## src/rtl/resize_frame_ctrl_pkg.sv

```systemverilog
// Shared constants, counter widths and the state encoding for the frame sequencer.
// Latency: n/a (declarations only).
// Backpressure: n/a (declarations only).
package resize_frame_ctrl_pkg;

  localparam int DEF_IN_WIDTH      = 1280;
  localparam int DEF_IN_HEIGHT     = 960;
  localparam int DEF_PAD_DIM       = 34;
  localparam int DEF_FLUSH_LEN     = 1280;
  localparam int DEF_DRAIN_TIMEOUT = 4096;

  localparam int IN_PIXELS  = DEF_IN_WIDTH * DEF_IN_HEIGHT;
  localparam int OUT_PIXELS = DEF_PAD_DIM * DEF_PAD_DIM;

  localparam int PIX_W       = 12;
  localparam int IN_CNT_W    = 21;
  localparam int OUT_CNT_W   = 11;
  localparam int TMR_W       = 13;
  localparam int FLUSH_CNT_W = 11;

  typedef enum logic [2:0] {
    ST_IDLE     = 3'd0,
    ST_WAIT_SOF = 3'd1,
    ST_FEED     = 3'd2,
    ST_FLUSH    = 3'd3,
    ST_DRAIN    = 3'd4,
    ST_RZ_RESET = 3'd5
  } state_t;

endpackage

```

## src/rtl/resize_frame_ctrl_if.sv

```systemverilog
// Pixel-path bundle between camera, frame sequencer and resizer.
// Latency: n/a (wiring only).
// Backpressure: none; camera and resizer are free-running valid-only streams.
// Signals: cam_sof/cam_valid/cam_pixel from the camera, rz_rst/rz_valid_in/rz_pixel_in
// to the resizer, rz_valid_out back from the resizer. master = sequencer, slave = environment.
interface resize_frame_ctrl_if;
  import resize_frame_ctrl_pkg::*;

  logic             cam_sof;
  logic             cam_valid;
  logic [PIX_W-1:0] cam_pixel;
  logic             rz_rst;
  logic             rz_valid_in;
  logic [PIX_W-1:0] rz_pixel_in;
  logic             rz_valid_out;

  modport master (
    input  cam_sof, cam_valid, cam_pixel, rz_valid_out,
    output rz_rst, rz_valid_in, rz_pixel_in
  );

  modport slave (
    output cam_sof, cam_valid, cam_pixel, rz_valid_out,
    input  rz_rst, rz_valid_in, rz_pixel_in
  );

endinterface

```

## src/rtl/resize_frame_ctrl.sv

```systemverilog
// Frame sequencer: gates one camera frame into the resizer, flushes it, counts outputs.
// Latency: 1 cycle camera->resizer pixel pass-through; all outputs registered except o_busy.
// Backpressure: none; the camera cannot be stalled, so extra/late pixels are dropped.
// Ports: i_clk, i_rst (sync, active-high), i_capture_req / i_abort pulses from the host,
// io_bus (camera + resizer pixel path), o_busy, o_frame_done pulse, sticky o_err_short /
// o_err_timeout, o_out_count (resizer outputs seen in the current capture).
module resize_frame_ctrl
  import resize_frame_ctrl_pkg::*;
#(
  parameter int IN_WIDTH      = DEF_IN_WIDTH,
  parameter int IN_HEIGHT     = DEF_IN_HEIGHT,
  parameter int PAD_DIM       = DEF_PAD_DIM,
  parameter int FLUSH_LEN     = DEF_FLUSH_LEN,
  parameter int DRAIN_TIMEOUT = DEF_DRAIN_TIMEOUT
) (
  input  logic                 i_clk,
  input  logic                 i_rst,
  input  logic                 i_capture_req,
  input  logic                 i_abort,
  resize_frame_ctrl_if.master  io_bus,
  output logic                 o_busy,
  output logic                 o_frame_done,
  output logic                 o_err_short,
  output logic                 o_err_timeout,
  output logic [OUT_CNT_W-1:0] o_out_count
);

  localparam logic [IN_CNT_W-1:0]    LP_IN_LAST    = IN_CNT_W'(IN_WIDTH * IN_HEIGHT - 1);
  localparam logic [OUT_CNT_W-1:0]   LP_OUT_PIX    = OUT_CNT_W'(PAD_DIM * PAD_DIM);
  localparam logic [FLUSH_CNT_W-1:0] LP_FLUSH_LAST = FLUSH_CNT_W'(FLUSH_LEN - 1);
  localparam logic [TMR_W-1:0]       LP_TIMEOUT    = TMR_W'(DRAIN_TIMEOUT);

  state_t                 r_state;
  state_t                 r_ret_state;
  logic [IN_CNT_W-1:0]    r_in_count;
  logic [FLUSH_CNT_W-1:0] r_flush_count;
  logic [TMR_W-1:0]       r_timer;
  logic [OUT_CNT_W-1:0]   r_out_count;
  logic                   r_rst_cnt;
  logic                   r_rz_rst;
  logic                   r_rz_valid_in;
  logic [PIX_W-1:0]       r_rz_pixel_in;
  logic                   r_frame_done;
  logic                   r_err_short;
  logic                   r_err_timeout;

  logic                   w_count_out;
  logic                   w_to_reset;
  state_t                 w_reset_ret;
  logic                   w_early_sof;
  logic                   w_timeout;

  // The resizer may emit while still being fed or flushed, so outputs are
  // counted from the first FEED cycle; saturated counts ignore extra pulses.
  assign w_count_out = io_bus.rz_valid_out &&
                       (r_state == ST_FEED || r_state == ST_FLUSH || r_state == ST_DRAIN) &&
                       (r_out_count != LP_OUT_PIX);

  // Every route into RZ_RESET, in priority order: abort beats early SOF and timeout.
  always_comb begin
    w_to_reset  = 1'b0;
    w_reset_ret = ST_IDLE;
    w_early_sof = 1'b0;
    w_timeout   = 1'b0;
    if (i_abort && r_state != ST_IDLE) begin
      w_to_reset = 1'b1;
    end else if (r_state == ST_FEED && io_bus.cam_sof && r_in_count < LP_IN_LAST) begin
      w_to_reset  = 1'b1;
      w_early_sof = 1'b1;
      w_reset_ret = ST_WAIT_SOF;  // retry on the next frame automatically
    end else if (r_state == ST_DRAIN && r_out_count != LP_OUT_PIX && r_timer == LP_TIMEOUT) begin
      w_to_reset = 1'b1;
      w_timeout  = 1'b1;
    end
  end

  always_ff @(posedge i_clk) begin
    if (i_rst) begin
      r_state       <= ST_IDLE;
      r_ret_state   <= ST_IDLE;
      r_in_count    <= '0;
      r_flush_count <= '0;
      r_timer       <= '0;
      r_out_count   <= '0;
      r_rst_cnt     <= 1'b0;
      r_rz_rst      <= 1'b1;
      r_rz_valid_in <= 1'b0;
      r_rz_pixel_in <= '0;
      r_frame_done  <= 1'b0;
      r_err_short   <= 1'b0;
      r_err_timeout <= 1'b0;
    end else begin
      r_rz_rst     <= 1'b0;
      r_frame_done <= 1'b0;
      if (w_count_out) r_out_count <= r_out_count + 1'b1;

      if (w_to_reset) begin
        r_state       <= ST_RZ_RESET;
        r_ret_state   <= w_reset_ret;
        r_rst_cnt     <= 1'b0;
        r_rz_rst      <= 1'b1;
        r_rz_valid_in <= 1'b0;
        r_rz_pixel_in <= '0;
        if (w_early_sof) r_err_short   <= 1'b1;
        if (w_timeout)   r_err_timeout <= 1'b1;
      end else begin
        case (r_state)
          ST_IDLE: begin
            r_rz_valid_in <= 1'b0;
            r_rz_pixel_in <= '0;
            if (i_capture_req && !i_abort) begin
              r_state       <= ST_WAIT_SOF;
              r_err_short   <= 1'b0;
              r_err_timeout <= 1'b0;
              r_out_count   <= '0;
            end
          end
          ST_WAIT_SOF: begin
            // Only a pixel that coincides with SOF gets through; it is pixel 0.
            r_rz_valid_in <= io_bus.cam_sof && io_bus.cam_valid;
            r_rz_pixel_in <= io_bus.cam_pixel;
            if (io_bus.cam_sof) begin
              r_state     <= ST_FEED;
              r_in_count  <= {{(IN_CNT_W-1){1'b0}}, io_bus.cam_valid};
              r_out_count <= '0;
            end
          end
          ST_FEED: begin
            r_rz_valid_in <= io_bus.cam_valid;
            r_rz_pixel_in <= io_bus.cam_pixel;
            if (io_bus.cam_valid) begin
              r_in_count <= r_in_count + 1'b1;
              if (r_in_count == LP_IN_LAST) begin
                r_state       <= ST_FLUSH;
                r_flush_count <= '0;
              end
            end
          end
          ST_FLUSH: begin
            // Zero pixels push the last line out of the resizer's line delay.
            r_rz_valid_in <= 1'b1;
            r_rz_pixel_in <= '0;
            r_flush_count <= r_flush_count + 1'b1;
            if (r_flush_count == LP_FLUSH_LAST) begin
              r_state <= ST_DRAIN;
              r_timer <= '0;
            end
          end
          ST_DRAIN: begin
            r_rz_valid_in <= 1'b0;
            r_rz_pixel_in <= '0;
            if (r_out_count == LP_OUT_PIX) begin
              r_frame_done <= 1'b1;
              r_state      <= ST_IDLE;
            end else if (io_bus.rz_valid_out) begin
              r_timer <= '0;
            end else begin
              r_timer <= r_timer + 1'b1;
            end
          end
          ST_RZ_RESET: begin
            r_rz_valid_in <= 1'b0;
            r_rz_pixel_in <= '0;
            if (r_rst_cnt) begin
              r_state <= r_ret_state;
            end else begin
              r_rst_cnt <= 1'b1;
              r_rz_rst  <= 1'b1;
            end
          end
          default: r_state <= ST_IDLE;
        endcase
      end
    end
  end

  assign o_busy             = (r_state != ST_IDLE);
  assign o_frame_done       = r_frame_done;
  assign o_err_short        = r_err_short;
  assign o_err_timeout      = r_err_timeout;
  assign o_out_count        = r_out_count;
  assign io_bus.rz_rst      = r_rz_rst;
  assign io_bus.rz_valid_in = r_rz_valid_in;
  assign io_bus.rz_pixel_in = r_rz_pixel_in;

endmodule

```

## src/flat_wrapper.sv

```systemverilog
// flat-port wrapper written by rule: the top's interface ports become plain ports
module resize_frame_ctrl_flat import resize_frame_ctrl_pkg::*;
#(
  parameter int IN_WIDTH      = DEF_IN_WIDTH,
  parameter int IN_HEIGHT     = DEF_IN_HEIGHT,
  parameter int PAD_DIM       = DEF_PAD_DIM,
  parameter int FLUSH_LEN     = DEF_FLUSH_LEN,
  parameter int DRAIN_TIMEOUT = DEF_DRAIN_TIMEOUT
)
  (i_clk, i_rst, i_capture_req, i_abort, o_busy, o_frame_done, o_err_short, o_err_timeout, o_out_count, io_bus_cam_sof, io_bus_cam_valid, io_bus_cam_pixel, io_bus_rz_valid_out, io_bus_rz_rst, io_bus_rz_valid_in, io_bus_rz_pixel_in);
  resize_frame_ctrl_if io_bus_i ();
  input  logic i_clk;
  input  logic i_rst;
  input  logic i_capture_req;
  input  logic i_abort;
  output logic o_busy;
  output logic o_frame_done;
  output logic o_err_short;
  output logic o_err_timeout;
  output logic [OUT_CNT_W-1:0] o_out_count;
  input wire logic [$bits(io_bus_i.cam_sof)-1:0] io_bus_cam_sof;
  input wire logic [$bits(io_bus_i.cam_valid)-1:0] io_bus_cam_valid;
  input wire logic [$bits(io_bus_i.cam_pixel)-1:0] io_bus_cam_pixel;
  input wire logic [$bits(io_bus_i.rz_valid_out)-1:0] io_bus_rz_valid_out;
  output wire logic [$bits(io_bus_i.rz_rst)-1:0] io_bus_rz_rst;
  output wire logic [$bits(io_bus_i.rz_valid_in)-1:0] io_bus_rz_valid_in;
  output wire logic [$bits(io_bus_i.rz_pixel_in)-1:0] io_bus_rz_pixel_in;
  assign io_bus_i.cam_sof = io_bus_cam_sof;
  assign io_bus_i.cam_valid = io_bus_cam_valid;
  assign io_bus_i.cam_pixel = io_bus_cam_pixel;
  assign io_bus_i.rz_valid_out = io_bus_rz_valid_out;
  assign io_bus_rz_rst = io_bus_i.rz_rst;
  assign io_bus_rz_valid_in = io_bus_i.rz_valid_in;
  assign io_bus_rz_pixel_in = io_bus_i.rz_pixel_in;
  resize_frame_ctrl #(.IN_WIDTH(IN_WIDTH), .IN_HEIGHT(IN_HEIGHT), .PAD_DIM(PAD_DIM), .FLUSH_LEN(FLUSH_LEN), .DRAIN_TIMEOUT(DRAIN_TIMEOUT)) u_core (.i_clk(i_clk), .i_rst(i_rst), .i_capture_req(i_capture_req), .i_abort(i_abort), .io_bus(io_bus_i), .o_busy(o_busy), .o_frame_done(o_frame_done), .o_err_short(o_err_short), .o_err_timeout(o_err_timeout), .o_out_count(o_out_count));
endmodule
```

## config.mk

```make
export PLATFORM = asap7
export DESIGN_NAME = resize_frame_ctrl_flat
export DESIGN_NICKNAME = d
export VERILOG_FILES = /design/src/rtl/resize_frame_ctrl_pkg.sv /design/src/rtl/resize_frame_ctrl_if.sv /design/src/rtl/resize_frame_ctrl.sv /design/src/flat_wrapper.sv
export SDC_FILE = /design/constraint.sdc
export NUM_CORES = 1
export LEC_CHECK = 0
export BUFFER_PORTS_ARGS = -buffer_cell BUFx2_ASAP7_75t_R
export CORE_MARGIN = 1.2
export CORE_UTILIZATION = 46
export CORNER = TC
export CTS_CLUSTER_DIAMETER = 20
export DETAILED_ROUTE_END_ITERATION = 7
export GPL_TIMING_DRIVEN = 0
export PLACE_DENSITY = 0.72
export SYNTH_ARGS = -nofsm -noshare
export SYNTH_HDL_FRONTEND = slang
export SYNTH_SLANG_ARGS = --single-unit
export TNS_END_PERCENT = 10
```

## constraint.sdc

```tcl
# times in ps, capacitances in fF
create_clock -name i_clk -period 450 [get_ports i_clk]
set_input_delay 90 -clock i_clk [delete_from_list [all_inputs] [get_ports i_clk]]
set_output_delay 90 -clock i_clk [all_outputs]
set_load 10 [all_outputs]
```

Word level (Yosys, flattened, before mapping)

Index checks and enable logic that the tools add are counted.

Register bits: 80
Bits of input ports: 19
Word-level logic and storage cells: 125
Output and inout port bits: 29

Add/subtract/negate cells: 4
$lt $le $gt $ge: 1
Reductions and logical operators: 33
Bitwise logic cells: 2
Eq/ne operators: 27
Muxes and demuxes: 44

Operator list:

| operator                | number |
|---|---|
| $mux W11                | 6 |
| $pmux W11 S2            | 2 |
| $mux W21                | 2 |
| $pmux W21 S2            | 1 |
| $mux W13                | 3 |
| $mux W3                 | 9 |
| $pmux W13 S2            | 1 |
| $pmux W12 S2            | 1 |
| $add A11 B1 Y11 const B | 2 |
| $eq A11 B11 Y1 const B  | 2 |
| $add A21 B1 Y21 const B | 1 |
| $eq A21 B21 Y1 const B  | 1 |
| $lt A21 B21 Y1 const B  | 1 |
| $pmux W3 S6             | 1 |
| $mux W1                 | 17 |
| $ne A2 B2 Y1 const B    | 8 |
| $ne A3 B2 Y1 const B    | 5 |
| $reduce_and A7 Y1       | 2 |
| $add A13 B1 Y13 const B | 1 |
| $eq A13 B13 Y1 const B  | 1 |
| $reduce_and A4 Y1       | 3 |
| $reduce_bool A2 Y1      | 6 |
| $ne A11 B11 Y1 const B  | 1 |
| $logic_and A1 B1 Y1     | 9 |
| other kinds (16)        | 25 |

Depth between registers and ports, before layout

Gate-level depths: netlist of the first run.

Depth after elaboration: 9
Depth in mapped cells: 8
Depth with buffers taken out: 6

Worst setup path before layout of the first run

Ideal clock, no wire load.

Path kind: reg-to-reg
Start: reg u_core.r_out_count[2], in the netlist u_core.o_out_count[2]
End: reg u_core.r_in_count[2]
Cell stages (with the launch flop): 9
Period minus slack after synthesis: 368.4 ps
Path slack: 81.6 ps
Arrival time: 347.9 ps
Path through: DFFHQNx1 > INVx1 > AND5x1 > AOI21x1 > AO21x1 > BUFx3 > BUFx2 > NOR2x1 > AO221x1

Cells in the longest elaborated chain, start to end: 8

Ends and longest elaborated chain:

| item                             | line                     | source |
|---|---|---|
| from (decl)                      | resize_frame_ctrl.sv:38  | `logic [OUT_CNT_W-1:0] r_out_count;` |
| from (signal assigned)           | resize_frame_ctrl.sv:95  | `if (w_count_out) r_out_count <= r_out_count + 1'b1;` |
| $ne A11 B11 Y1                   | resize_frame_ctrl.sv:71  | `end else if (r_state == ST_DRAIN && r_out_count != LP_OUT_PIX && r_timer == LP_TIMEOUT) begin` |
| $logic_and A1 B1 Y1 (2 in a row) | resize_frame_ctrl.sv:71  |  |
| $mux W1                          | resize_frame_ctrl.sv:71  |  |
| $mux W1                          | resize_frame_ctrl.sv:67  | `end else if (r_state == ST_FEED && io_bus.cam_sof && r_in_count < LP_IN_LAST) begin` |
| $mux W1                          | resize_frame_ctrl.sv:65  | `if (i_abort && r_state != ST_IDLE) begin` |
| $not A1 Y1 (no line)             | n/a                      |  |
| $reduce_and A4 Y1 (no line)      | n/a                      |  |
| to (signal assigned)             | resize_frame_ctrl.sv:124 | `r_in_count <= {{(IN_CNT_W-1){1'b0}}, io_bus.cam_valid};` |
| to (signal assigned)             | resize_frame_ctrl.sv:132 | `r_in_count <= r_in_count + 1'b1;` |
| to (decl)                        | resize_frame_ctrl.sv:35  | `logic [IN_CNT_W-1:0] r_in_count;` |

No other way between the ends.
A chain may end at the register's enable or synchronous reset.

Worst setup path in the final report of the first run

Start: reg u_core.r_flush_count[0]
End: reg u_core.r_timer[9]

Cells in the longest elaborated chain, start to end: 3

Ends and longest elaborated chain:

| item                        | line                     | source |
|---|---|---|
| from (decl)                 | resize_frame_ctrl.sv:36  | `logic [FLUSH_CNT_W-1:0] r_flush_count;` |
| from (signal assigned)      | resize_frame_ctrl.sv:143 | `r_flush_count <= r_flush_count + 1'b1;` |
| $eq A11 B11 Y1              | resize_frame_ctrl.sv:144 | `if (r_flush_count == LP_FLUSH_LAST) begin` |
| $ne A2 B2 Y1 (no line)      | n/a                      |  |
| $reduce_and A4 Y1 (no line) | n/a                      |  |
| to (signal assigned)        | resize_frame_ctrl.sv:158 | `r_timer <= r_timer + 1'b1;` |
| to (decl)                   | resize_frame_ctrl.sv:37  | `logic [TMR_W-1:0] r_timer;` |

No other way between the ends.

==> flow_metrics.env, run 1 <==
export IMPL_synth_comb_area_leader="simple AND/OR/NAND/NOR gates"
export IMPL_clockRootBuffer="BUFx4"
export IMPL_min_from="u_core.o_err_short"
export IMPL_swShare_pct=38.2
export IMPL_placed_cells=686
export IMPL_path_class="flop to flop"
export IMPL_cts_tree="done"
export IMPL_start_kind="flop"
export IMPL_r2r_end="u_core.r_timer[9]"
export IMPL_timing_max_cap_violations=0
export IMPL_via_count=5256
export IMPL_cts_sinks=78
export IMPL_drc=0
export IMPL_ys_async_sr_fraction_pct=0
export IMPL_clk_latency_ps=65
export IMPL_totalPowerFinal_uw=669
export IMPL_grt_pass1_wl_mm=2.25
export IMPL_grt_usage_pct=8.17
export IMPL_drt_m2_wl_um=558
export IMPL_seq_area_frac_synth_pct=34.6
export IMPL_dpl_cell_area_um2=71.7
export IMPL_crit_arrival_ps=442
export IMPL_synth_yosys_warnings=1
export IMPL_synth_distinct_cells=34
export IMPL_synth_xor_xnor_area_share_pct=1.22
export IMPL_p_leak_nw=67.5
export IMPL_num_fill_cells=738
export IMPL_syn_nets=573
export IMPL_finalHoldViolCount=0
export IMPL_setup_violations_final=0
export IMPL_cts_buffers=9
export IMPL_crit_required_ps=509
export IMPL_slew_violations=0
export IMPL_whs_ps=53.0
export IMPL_final_period_utilization_pct=85.1
export IMPL_syn_cell_area_um2=65.8
export IMPL_use_m4_pct=1.88
export IMPL_crit_path_end_kind="flop"
export IMPL_placement_setup_worst_slack_ps=75.1
export IMPL_cts_hold_buf=0
export IMPL_io_pins=48
export IMPL_nets=630
export IMPL_syn_inst=554
export IMPL_finalNonFillerCells=702
export IMPL_dieArea_um2=206
export IMPL_grt_start_max_net_pins=14
export IMPL_internal_power_uw=413
export IMPL_initial_core_util_pct=47.7
export IMPL_comb_power_share_pct=41.9
export IMPL_maxSlewHeadroom_pct=74.1
export IMPL_hold_end="u_core.o_err_short"
export IMPL_cp_common_cell="OR5x1"
export IMPL_utilization_pct=53.5
export IMPL_drtPass1Iterations=4
export IMPL_m2_usage_pct=18.9
export IMPL_ys_flop_type="DFFHQNx1"
export IMPL_hold_depth=1
export IMPL_max_freq_mhz=2610
export IMPL_crit_fanout=9
export IMPL_synth_area_per_cell_um2=0.119
export IMPL_htreeDepth=3
export IMPL_drtIter0Drc=167
export IMPL_synthToLayoutAreaGrowth_pct=12.0
export IMPL_grt_busiest_layer="M2"
export IMPL_final_setup_tns_ps=0
export IMPL_drive_gt1_share_pct=30.5
export IMPL_cts_resized=0
export IMPL_layout_min_cycle_time_ps=383
export IMPL_ant_nets=0
export IMPL_die_x_um=14.4
export IMPL_overflow=0
export IMPL_grt_pass1_vias=4742
export IMPL_hold_class="flop to flop"
export IMPL_design_area_um2=73.7
export IMPL_m4_wirelength_um=117
export IMPL_ir_drop_mv=2.70
export IMPL_wl_per_cell_um=1.97
export IMPL_core_area_um2=138
export IMPL_die_height_um=14.4
export IMPL_power_density_mw_per_mm2=9080
export IMPL_power_frac_clock_pct=22.9
export IMPL_dpl_hpwl_mm=1.01
export IMPL_synth_simple_area_share_pct=29.9
export IMPL_p_sw_uw=256
export IMPL_cts_setup_buffers=0
export IMPL_gp_congestion=0.552
export IMPL_finalClockSkew_ps=4.70
export IMPL_tightest_slew_ps=82.9
export IMPL_crit_slowest_cell="DFFHQNx1"
export IMPL_m3_usage_pct=16.6
export IMPL_status="completed"
export IMPL_num_rows=43
export IMPL_r2r_cells=7
export IMPL_r2r_start="u_core.r_flush_count[0]"
export IMPL_ys_ff_latch=78
export IMPL_viasPerCell=7.49
export IMPL_rsz0062_at_grt="no"
export IMPL_clockBufferDepth=2
export IMPL_r2r_slack_ps=67
export IMPL_p_seq_share_pct=35.2
export IMPL_wirelength_mm=1.38
export IMPL_synth_compound_gate_area_share_pct=23.7
export IMPL_n_antenna_cell=0
export IMPL_cp_slowest_stage_delay_ps=72
export IMPL_cp_cell_sequence="OR5x1, OR5x1, OR2x2, BUFx3, AND2x4, OA31x2, OA211x2"
export IMPL_m3_length_um=680
export IMPL_fin_ws_ps=67.0
export IMPL_clk_pin_slew_ps=26
export IMPL_synthAdderAreaFrac_pct=0
export IMPL_port_buffers=46
registers in the layout, indices dropped and copies added (netlist names):
register / flops
u_core.io_bus.rz_pixel_in: 12
u_core.io_bus.rz_rst: 1
u_core.io_bus.rz_valid_in: 1
u_core.o_err_short: 1
u_core.o_err_timeout: 1
u_core.o_frame_done: 1
u_core.o_out_count: 11
u_core.r_flush_count: 11
u_core.r_in_count: 21
u_core.r_ret_state: 1
u_core.r_rst_cnt: 1
u_core.r_state: 3
u_core.r_timer: 13
synth_stat cells, types with 8 or more instances:
library cell	n	share of area, %
INVx1	105	7.0
DFFHQNx1	78	35
OR3x1	60	8.0
AO32x1	40	7.1
AND3x1	36	4.8
AND2x2	34	4.5
BUFx2	27	3.0
OR4x1	18	2.8
AO21x1	17	2.3
OA21x2	17	2.6
OR2x2	16	2.1
NOR2x1	13	1.7
OAI21x1	11	1.9
NAND2x1	10	1.3
OA211x2	9	1.6
OR5x1	8	1.4
logic make-up after synthesis:
family	Yosys count
buf+inv	136
flops	78
simple gates	211
xor+xnor	5
compound gates	124
routing by layer:
layer | part of all wire, % | up-vias
M7 | 0 | -
M2 | 40 | 2874
M3 | 49 | 285
M5 | 1.8 | 2
M4 | 8.5 | 23
M6 | 0.14 | 0
M1 | - | 2072
worst max path at each step:
stage | slack (ps) | start | cells past startpoint | to
CTS | 69 | u_core.r_flush_count[0] | 7 | u_core.r_timer[9]
finish | 67 | u_core.r_flush_count[0] | 7 | u_core.r_timer[9]
global placement | 79 | u_core.r_flush_count[0] | 7 | u_core.r_timer[12]
floorplan | 82 | u_core.o_out_count[2] | 8 | u_core.r_in_count[2]
global route | 55 | u_core.r_flush_count[0] | 7 | u_core.r_timer[9]
detailed placement | 75 | u_core.r_flush_count[0] | 7 | u_core.r_timer[12]
final cells by class:
class,count,area (um2),area share [%]
timing repair buffer,46,3.35,4.55
buffer,31,2.38,3.22
clock inverter,3,0.248,0.336
tap,86,2.51,3.40
clock buffer,13,1.79,2.43
multi-input combinational,340,36.1,49.0
sequential,78,22.7,30.8
inverter,105,4.59,6.23
worst max-delay path, delay by kind of cell, from the launching register on:
| family | cells | cell delay [ps] |
|---|---|---|
| buf+inv | 1 | 25 |
| simple gates | 4 | 193 |
| flops | 1 | 72 |
| compound gates | 2 | 83 |
layout by cell type, fill, tap and decap left out, drive strengths merged:
cell type,instances
OR3,60
OR5,8
OAI21,11
AOI221,4
AND4,4
AO211,1
XNOR2,4
DFFHQN,78
AO22,1
AO221,6
XOR2,1
OA21,17
OR2,16
AO32,40
AO21,17
AO31,7
AND5,4
BUF,90
OA211,9
AOI21,6
AOI22,1
INV,108
AND2,35
NOR2,13
NAND3,3
NOR3,3
NAND2,11
OR4,18
AND3,36
OA31,4
power groups by stage:
stage | logic [mW] | clock network, mW | registers, mW
5_1_grt | 0.291 | 0.162 | 0.237
4_1_cts | 0.279 | 0.155 | 0.236
3_5_place_dp | 0.279 | 0 | 0.245
2_1_floorplan | 0.238 | 0 | 0.244
6_report | 0.280 | 0.153 | 0.236
3_3_place_gp | 0.276 | 0 | 0.245
Note: power is estimated with default switching activity, not from simulation.
==> inputs of run 2 (changes only) <==
--- a/config.mk
+++ b/config.mk
@@ -6,7 +6,6 @@
 export NUM_CORES = 1
 export LEC_CHECK = 0
 export BUFFER_PORTS_ARGS = -buffer_cell BUFx2_ASAP7_75t_R
-export CORE_MARGIN = 1.2
 export CORE_UTILIZATION = 46
 export CORNER = TC
 export CTS_CLUSTER_DIAMETER = 20
==> constraint.sdc (replaced) <==
# times in ps, capacitances in fF
create_clock -name i_clk -period 450 [get_ports i_clk]
set_input_delay 90 -clock i_clk [delete_from_list [all_inputs] [get_ports i_clk]]
set_output_delay 90 -clock i_clk [all_outputs]
set_load 1 [all_outputs]
==> flow_metrics.env, run 2 (same netlist as run 1, synthesis figures left out) <==
export IMPL_cts_tree="done"
export IMPL_crit_required_ps=509
export IMPL_n_antenna_cell=0
export IMPL_drive_gt1_share_pct=30.4
export IMPL_drtIter0Drc=115
export IMPL_htreeDepth=3
export IMPL_setup_violations_final=0
export IMPL_num_fill_cells=759
export IMPL_finalClockSkew_ps=4.84
export IMPL_tightest_slew_ps=81.4
export IMPL_wirelength_mm=1.40
export IMPL_final_cell_mix="105 x INVx1, 78 x DFFHQNx1, 73 x BUFx2"
export IMPL_ant_nets=0
export IMPL_rsz0062_at_grt="no"
export IMPL_cts_setup_buffers=0
export IMPL_die_x_um=14.0
export IMPL_grt_usage_pct=8.81
export IMPL_gp_congestion=0.565
export IMPL_clockRootBuffer="BUFx4"
export IMPL_overflow=0
export IMPL_cp_cell_sequence="OR5x1, OR5x1, OR2x2, BUFx3, AND2x4, OA31x2, OA211x2"
export IMPL_crit_slowest_cell="DFFHQNx1"
export IMPL_clk_latency_ps=65
export IMPL_largest_register="u_core.r_in_count"
export IMPL_nets=630
export IMPL_finalHoldViolCount=0
export IMPL_slew_violations=0
export IMPL_dieArea_um2=195
export IMPL_final_setup_tns_ps=0
export IMPL_via_count=5164
export IMPL_core_area_um2=142
export IMPL_cts_resized=0
export IMPL_cp_common_cell="OR5x1"
export IMPL_timing_max_cap_violations=0
export IMPL_crit_arrival_ps=445
export IMPL_ir_drop_mv=2.03
export IMPL_grt_start_max_net_pins=14
export IMPL_cts_hold_buf=0
export IMPL_port_buffers=46
export IMPL_wl_per_cell_um=1.99
export IMPL_viasPerCell=7.35
export IMPL_cts_sinks=78
export IMPL_die_height_um=14.0
export IMPL_status="completed"
export IMPL_totalPowerFinal_uw=635
export IMPL_num_rows=44
export IMPL_io_pins=48
export IMPL_layout_min_cycle_time_ps=386
export IMPL_hold_class="flop to flop"
export IMPL_drtPass1Iterations=4
export IMPL_grt_pass1_wl_mm=2.23
export IMPL_crit_path_end_kind="flop"
export IMPL_grt_pass1_vias=4775
export IMPL_synthToLayoutAreaGrowth_pct=12.1
export IMPL_maxSlewHeadroom_pct=74.6
export IMPL_drc=0
export IMPL_dpl_hpwl_mm=1.02
export IMPL_path_class="flop to flop"
export IMPL_p_leak_nw=67.6
export IMPL_initial_core_util_pct=46.4
export IMPL_cts_buffers=9
export IMPL_clockBufferDepth=2
export IMPL_crit_fanout=9
export IMPL_max_freq_mhz=2590
export IMPL_largest_register_ff_count=21
export IMPL_power_density_mw_per_mm2=8610
export IMPL_start_kind="flop"
export IMPL_cp_slowest_stage_delay_ps=72
export IMPL_final_common_cell="INVx1"
export IMPL_clk_pin_slew_ps=26
export IMPL_final_period_utilization_pct=85.7
run 2: layout make-up:
type	instances	area (um2)	share of cell area, %
Multi-Input combinational cell	340	36.1	49.0
Buffer	31	2.38	3.22
Timing Repair Buffer	46	3.35	4.55
Tap cell	88	2.57	3.48
Clock inverter	3	0.262	0.356
Sequential cell	78	22.7	30.8
Clock buffer	12	1.76	2.39
Inverter	105	4.59	6.23
run 2: power breakdown:
group / leakage [nW] / switching (mW) / internal (mW)
registers: 17.1 / 0.00824 / 0.228
logic: 47.8 / 0.138 / 0.107
clock network: 2.71 / 0.0748 / 0.0799
total: 67.6 / 0.221 / 0.414
run 2: final timing paths:
path,depth (start not counted),end,slack [ps],from
worst min register to register,1,u_core.o_err_short,54,u_core.o_err_short
worst min-delay path,1,u_core.o_err_short,54,u_core.o_err_short
worst max-delay path,7,u_core.r_timer[9],64,u_core.r_flush_count[0]
worst max register to register,7,u_core.r_timer[9],64,u_core.r_flush_count[0]
run 2: routing by layer:
metal	global-route usage, %	up-vias	routed length (um)
M4	1.94	34	123
M6	0	0	0
M1	-	2071	-
M7	0	-	0
M5	2.79	0	34
M3	17.4	305	673
M2	20.6	2754	564
run 2: worst max-delay path: cells and delay by family, from the launching register on:
family	cells	cell delay (ps)
AND/OR/NAND/NOR	4	195
flip-flops	1	72
buffers and inverters	1	25
AO/OA/AOI/OAI	2	83
run 2: metrics by stage:
step | setup slack [ps] | util, % | std cells | hold slack [ps] | area [um2]
4_1_cts | 69.3 | 52.0 | 703 | 54.4 | 73.8
3_3_place_gp | 78.4 | 50.6 | 688 | 55.2 | 71.7
2_1_floorplan | 105 | - | 554 | 51.5 | 65.8
5_1_grt | 56.0 | 52.0 | 703 | 56.7 | 73.8
6_report | 64.2 | 52.0 | 703 | 53.9 | 73.8
3_5_place_dp | 77.9 | 50.6 | 688 | 54.6 | 71.7
==> inputs of run 3 (changes only) <==
--- a/config.mk
+++ b/config.mk
@@ -6,12 +6,12 @@
 export NUM_CORES = 1
 export LEC_CHECK = 0
 export BUFFER_PORTS_ARGS = -buffer_cell BUFx2_ASAP7_75t_R
-export CORE_UTILIZATION = 46
+export CORE_UTILIZATION = 60
 export CORNER = TC
 export CTS_CLUSTER_DIAMETER = 20
 export DETAILED_ROUTE_END_ITERATION = 7
 export GPL_TIMING_DRIVEN = 0
-export PLACE_DENSITY = 0.72
+export PLACE_DENSITY = 0.88
 export SYNTH_ARGS = -nofsm -noshare
 export SYNTH_HDL_FRONTEND = slang
 export SYNTH_SLANG_ARGS = --single-unit
==> flow_metrics.env, run 3 (same netlist as run 1, synthesis figures left out) <==
export IMPL_status="completed"
export IMPL_hold_class="flop to flop"
export IMPL_port_buffers=46
export IMPL_drtIter0Drc=153
export IMPL_multi_input_area_um2=36.1
export IMPL_max_freq_mhz=2620
export IMPL_io_pins=48
export IMPL_nets=630
export IMPL_finalNonFillerCells=692
export IMPL_cts_setup_buffers=0
export IMPL_dieArea_um2=156
export IMPL_p_leak_nw=67.3
export IMPL_drive_gt1_share_pct=30.5
export IMPL_start_kind="flop"
export IMPL_clk_pin_slew_ps=41
export IMPL_placement_setup_worst_slack_ps=77.4
export IMPL_gp_congestion=0.591
export IMPL_overflow=0
export IMPL_initial_core_util_pct=61.6
export IMPL_die_x_um=12.5
export IMPL_cts_sinks=78
export IMPL_cp_common_cell="OR4x1"
export IMPL_num_rows=38
export IMPL_maxSlewHeadroom_pct=74.0
export IMPL_wl_per_cell_um=1.96
export IMPL_fin_ws_ps=68.6
export IMPL_die_height_um=12.5
export IMPL_final_period_utilization_pct=84.7
export IMPL_design_area_um2=73.3
export IMPL_largest_register_ff_count=21
export IMPL_final_common_cell="INVx1"
export IMPL_largest_register="u_core.r_in_count"
export IMPL_viasPerCell=7.60
export IMPL_ir_drop_mv=4.58
export IMPL_area_sequential_um2=22.7
export IMPL_layout_min_cycle_time_ps=381
export IMPL_htreeDepth=3
export IMPL_placed_cells=676
export IMPL_path_class="flop to flop"
export IMPL_internal_power_uw=403
export IMPL_cp_slowest_stage_delay_ps=61
export IMPL_drc=0
export IMPL_grt_usage_pct=10.8
export IMPL_grt_start_max_net_pins=14
export IMPL_drtPass1Iterations=4
export IMPL_min_from="u_core.o_err_short"
export IMPL_comb_power_share_pct=39.3
export IMPL_crit_arrival_ps=432
export IMPL_rsz0062_at_grt="no"
export IMPL_crit_buf_inv=2
export IMPL_clockRootBuffer="BUFx2"
export IMPL_wirelength_mm=1.36
export IMPL_final_cell_mix="105 x INVx1, 83 x BUFx2, 78 x DFFHQNx1"
export IMPL_grt_pass1_wl_mm=2.21
export IMPL_tightest_slew_ps=83.2
export IMPL_crit_slowest_cell="DFFHQNx1"
export IMPL_cts_resized=0
export IMPL_finalClockSkew_ps=6.82
export IMPL_finalHoldViolCount=0
export IMPL_slew_violations=0
export IMPL_num_fill_cells=514
export IMPL_p_seq_share_pct=37.6
export IMPL_crit_required_ps=501
export IMPL_crit_family="simple AND/OR/NAND/NOR gates"
export IMPL_crit_path_end_kind="flop"
export IMPL_p_sw_uw=222
export IMPL_power_frac_clock_pct=23.1
export IMPL_r2r_start="u_core.r_in_count[0]"
export IMPL_clk_latency_ps=67
export IMPL_clockBufferDepth=2
export IMPL_final_setup_tns_ps=0
export IMPL_setup_violations_final=0
export IMPL_dpl_hpwl_um=988
export IMPL_via_count=5257
export IMPL_cts_tree="done"
export IMPL_timing_max_cap_violations=0
export IMPL_crit_fanout=10
export IMPL_core_area_um2=107
export IMPL_synthToLayoutAreaGrowth_pct=11.3
export IMPL_totalPowerFinal_uw=625
export IMPL_power_density_mw_per_mm2=8530
export IMPL_cts_hold_buf=0
export IMPL_dpl_cell_area_um2=71.4
export IMPL_swShare_pct=35.5
export IMPL_n_antenna_cell=0
export IMPL_ant_nets=0
export IMPL_cp_cell_sequence="BUFx6f, OR4x1, OR2x2, OA31x2, OR4x1, BUFx3, OR4x1, AOI21x1"
export IMPL_cts_buffers=9
export IMPL_crit_start="u_core.r_in_count[0]"
export IMPL_grt_pass1_vias=4883
## run 3: per-layer routing
layer  global-route usage (%)  wire (um)  part of all wire, %
M3                       23.1        693                   51
M7                          0          0                    0
M5                       3.00         25                  1.8
M2                       23.9        480                   35
M6                          0          0                    0
M4                       2.28        156                   12
## run 3: worst reg2reg max path, stage by stage, from the launching register on
cell	delay (ps)
DFFHQNx1	61
BUFx6f	25
OR4x1	53
OR2x2	41
OA31x2	35
OR4x1	57
BUFx3	38
OR4x1	43
AOI21x1	13
## run 3: power by group through the flow
| stage | clock network (mW) | logic, mW | registers (mW) |
|---|---|---|---|
| after floorplan | 0 | 0.203 | 0.244 |
| after global placement | 0 | 0.239 | 0.245 |
| after detailed placement | 0 | 0.243 | 0.245 |
| after CTS | 0.145 | 0.244 | 0.235 |
| after global routing | 0.151 | 0.255 | 0.236 |
| final | 0.145 | 0.245 | 0.235 |
## run 3: worst paths after layout
check / end / slack [ps] / cells past startpoint
worst min register to register: u_core.o_err_short / 53 / 1
worst min-delay path: u_core.o_err_short / 53 / 1
worst max register to register: u_core.r_flush_count[5] / 69 / 8
worst max-delay path: u_core.r_flush_count[5] / 69 / 8
## run 3: metrics by stage
stage | hold WS [ps] | utilization (%)
floorplan | 51.5 | -
global placement | 54.7 | 66.8
detailed placement | 54.4 | 66.8
CTS | 52.2 | 68.5
global route | 49.8 | 68.5
finish | 53.0 | 68.5
## run 3: area by class of cell
type	instances	area share, %
multi-input combinational	340	49.3
sequential	78	31.0
inverter	105	6.27
timing repair buffer	46	4.58
buffer	31	3.24
tap	76	3.02
clock buffer	14	2.31
clock inverter	2	0.278
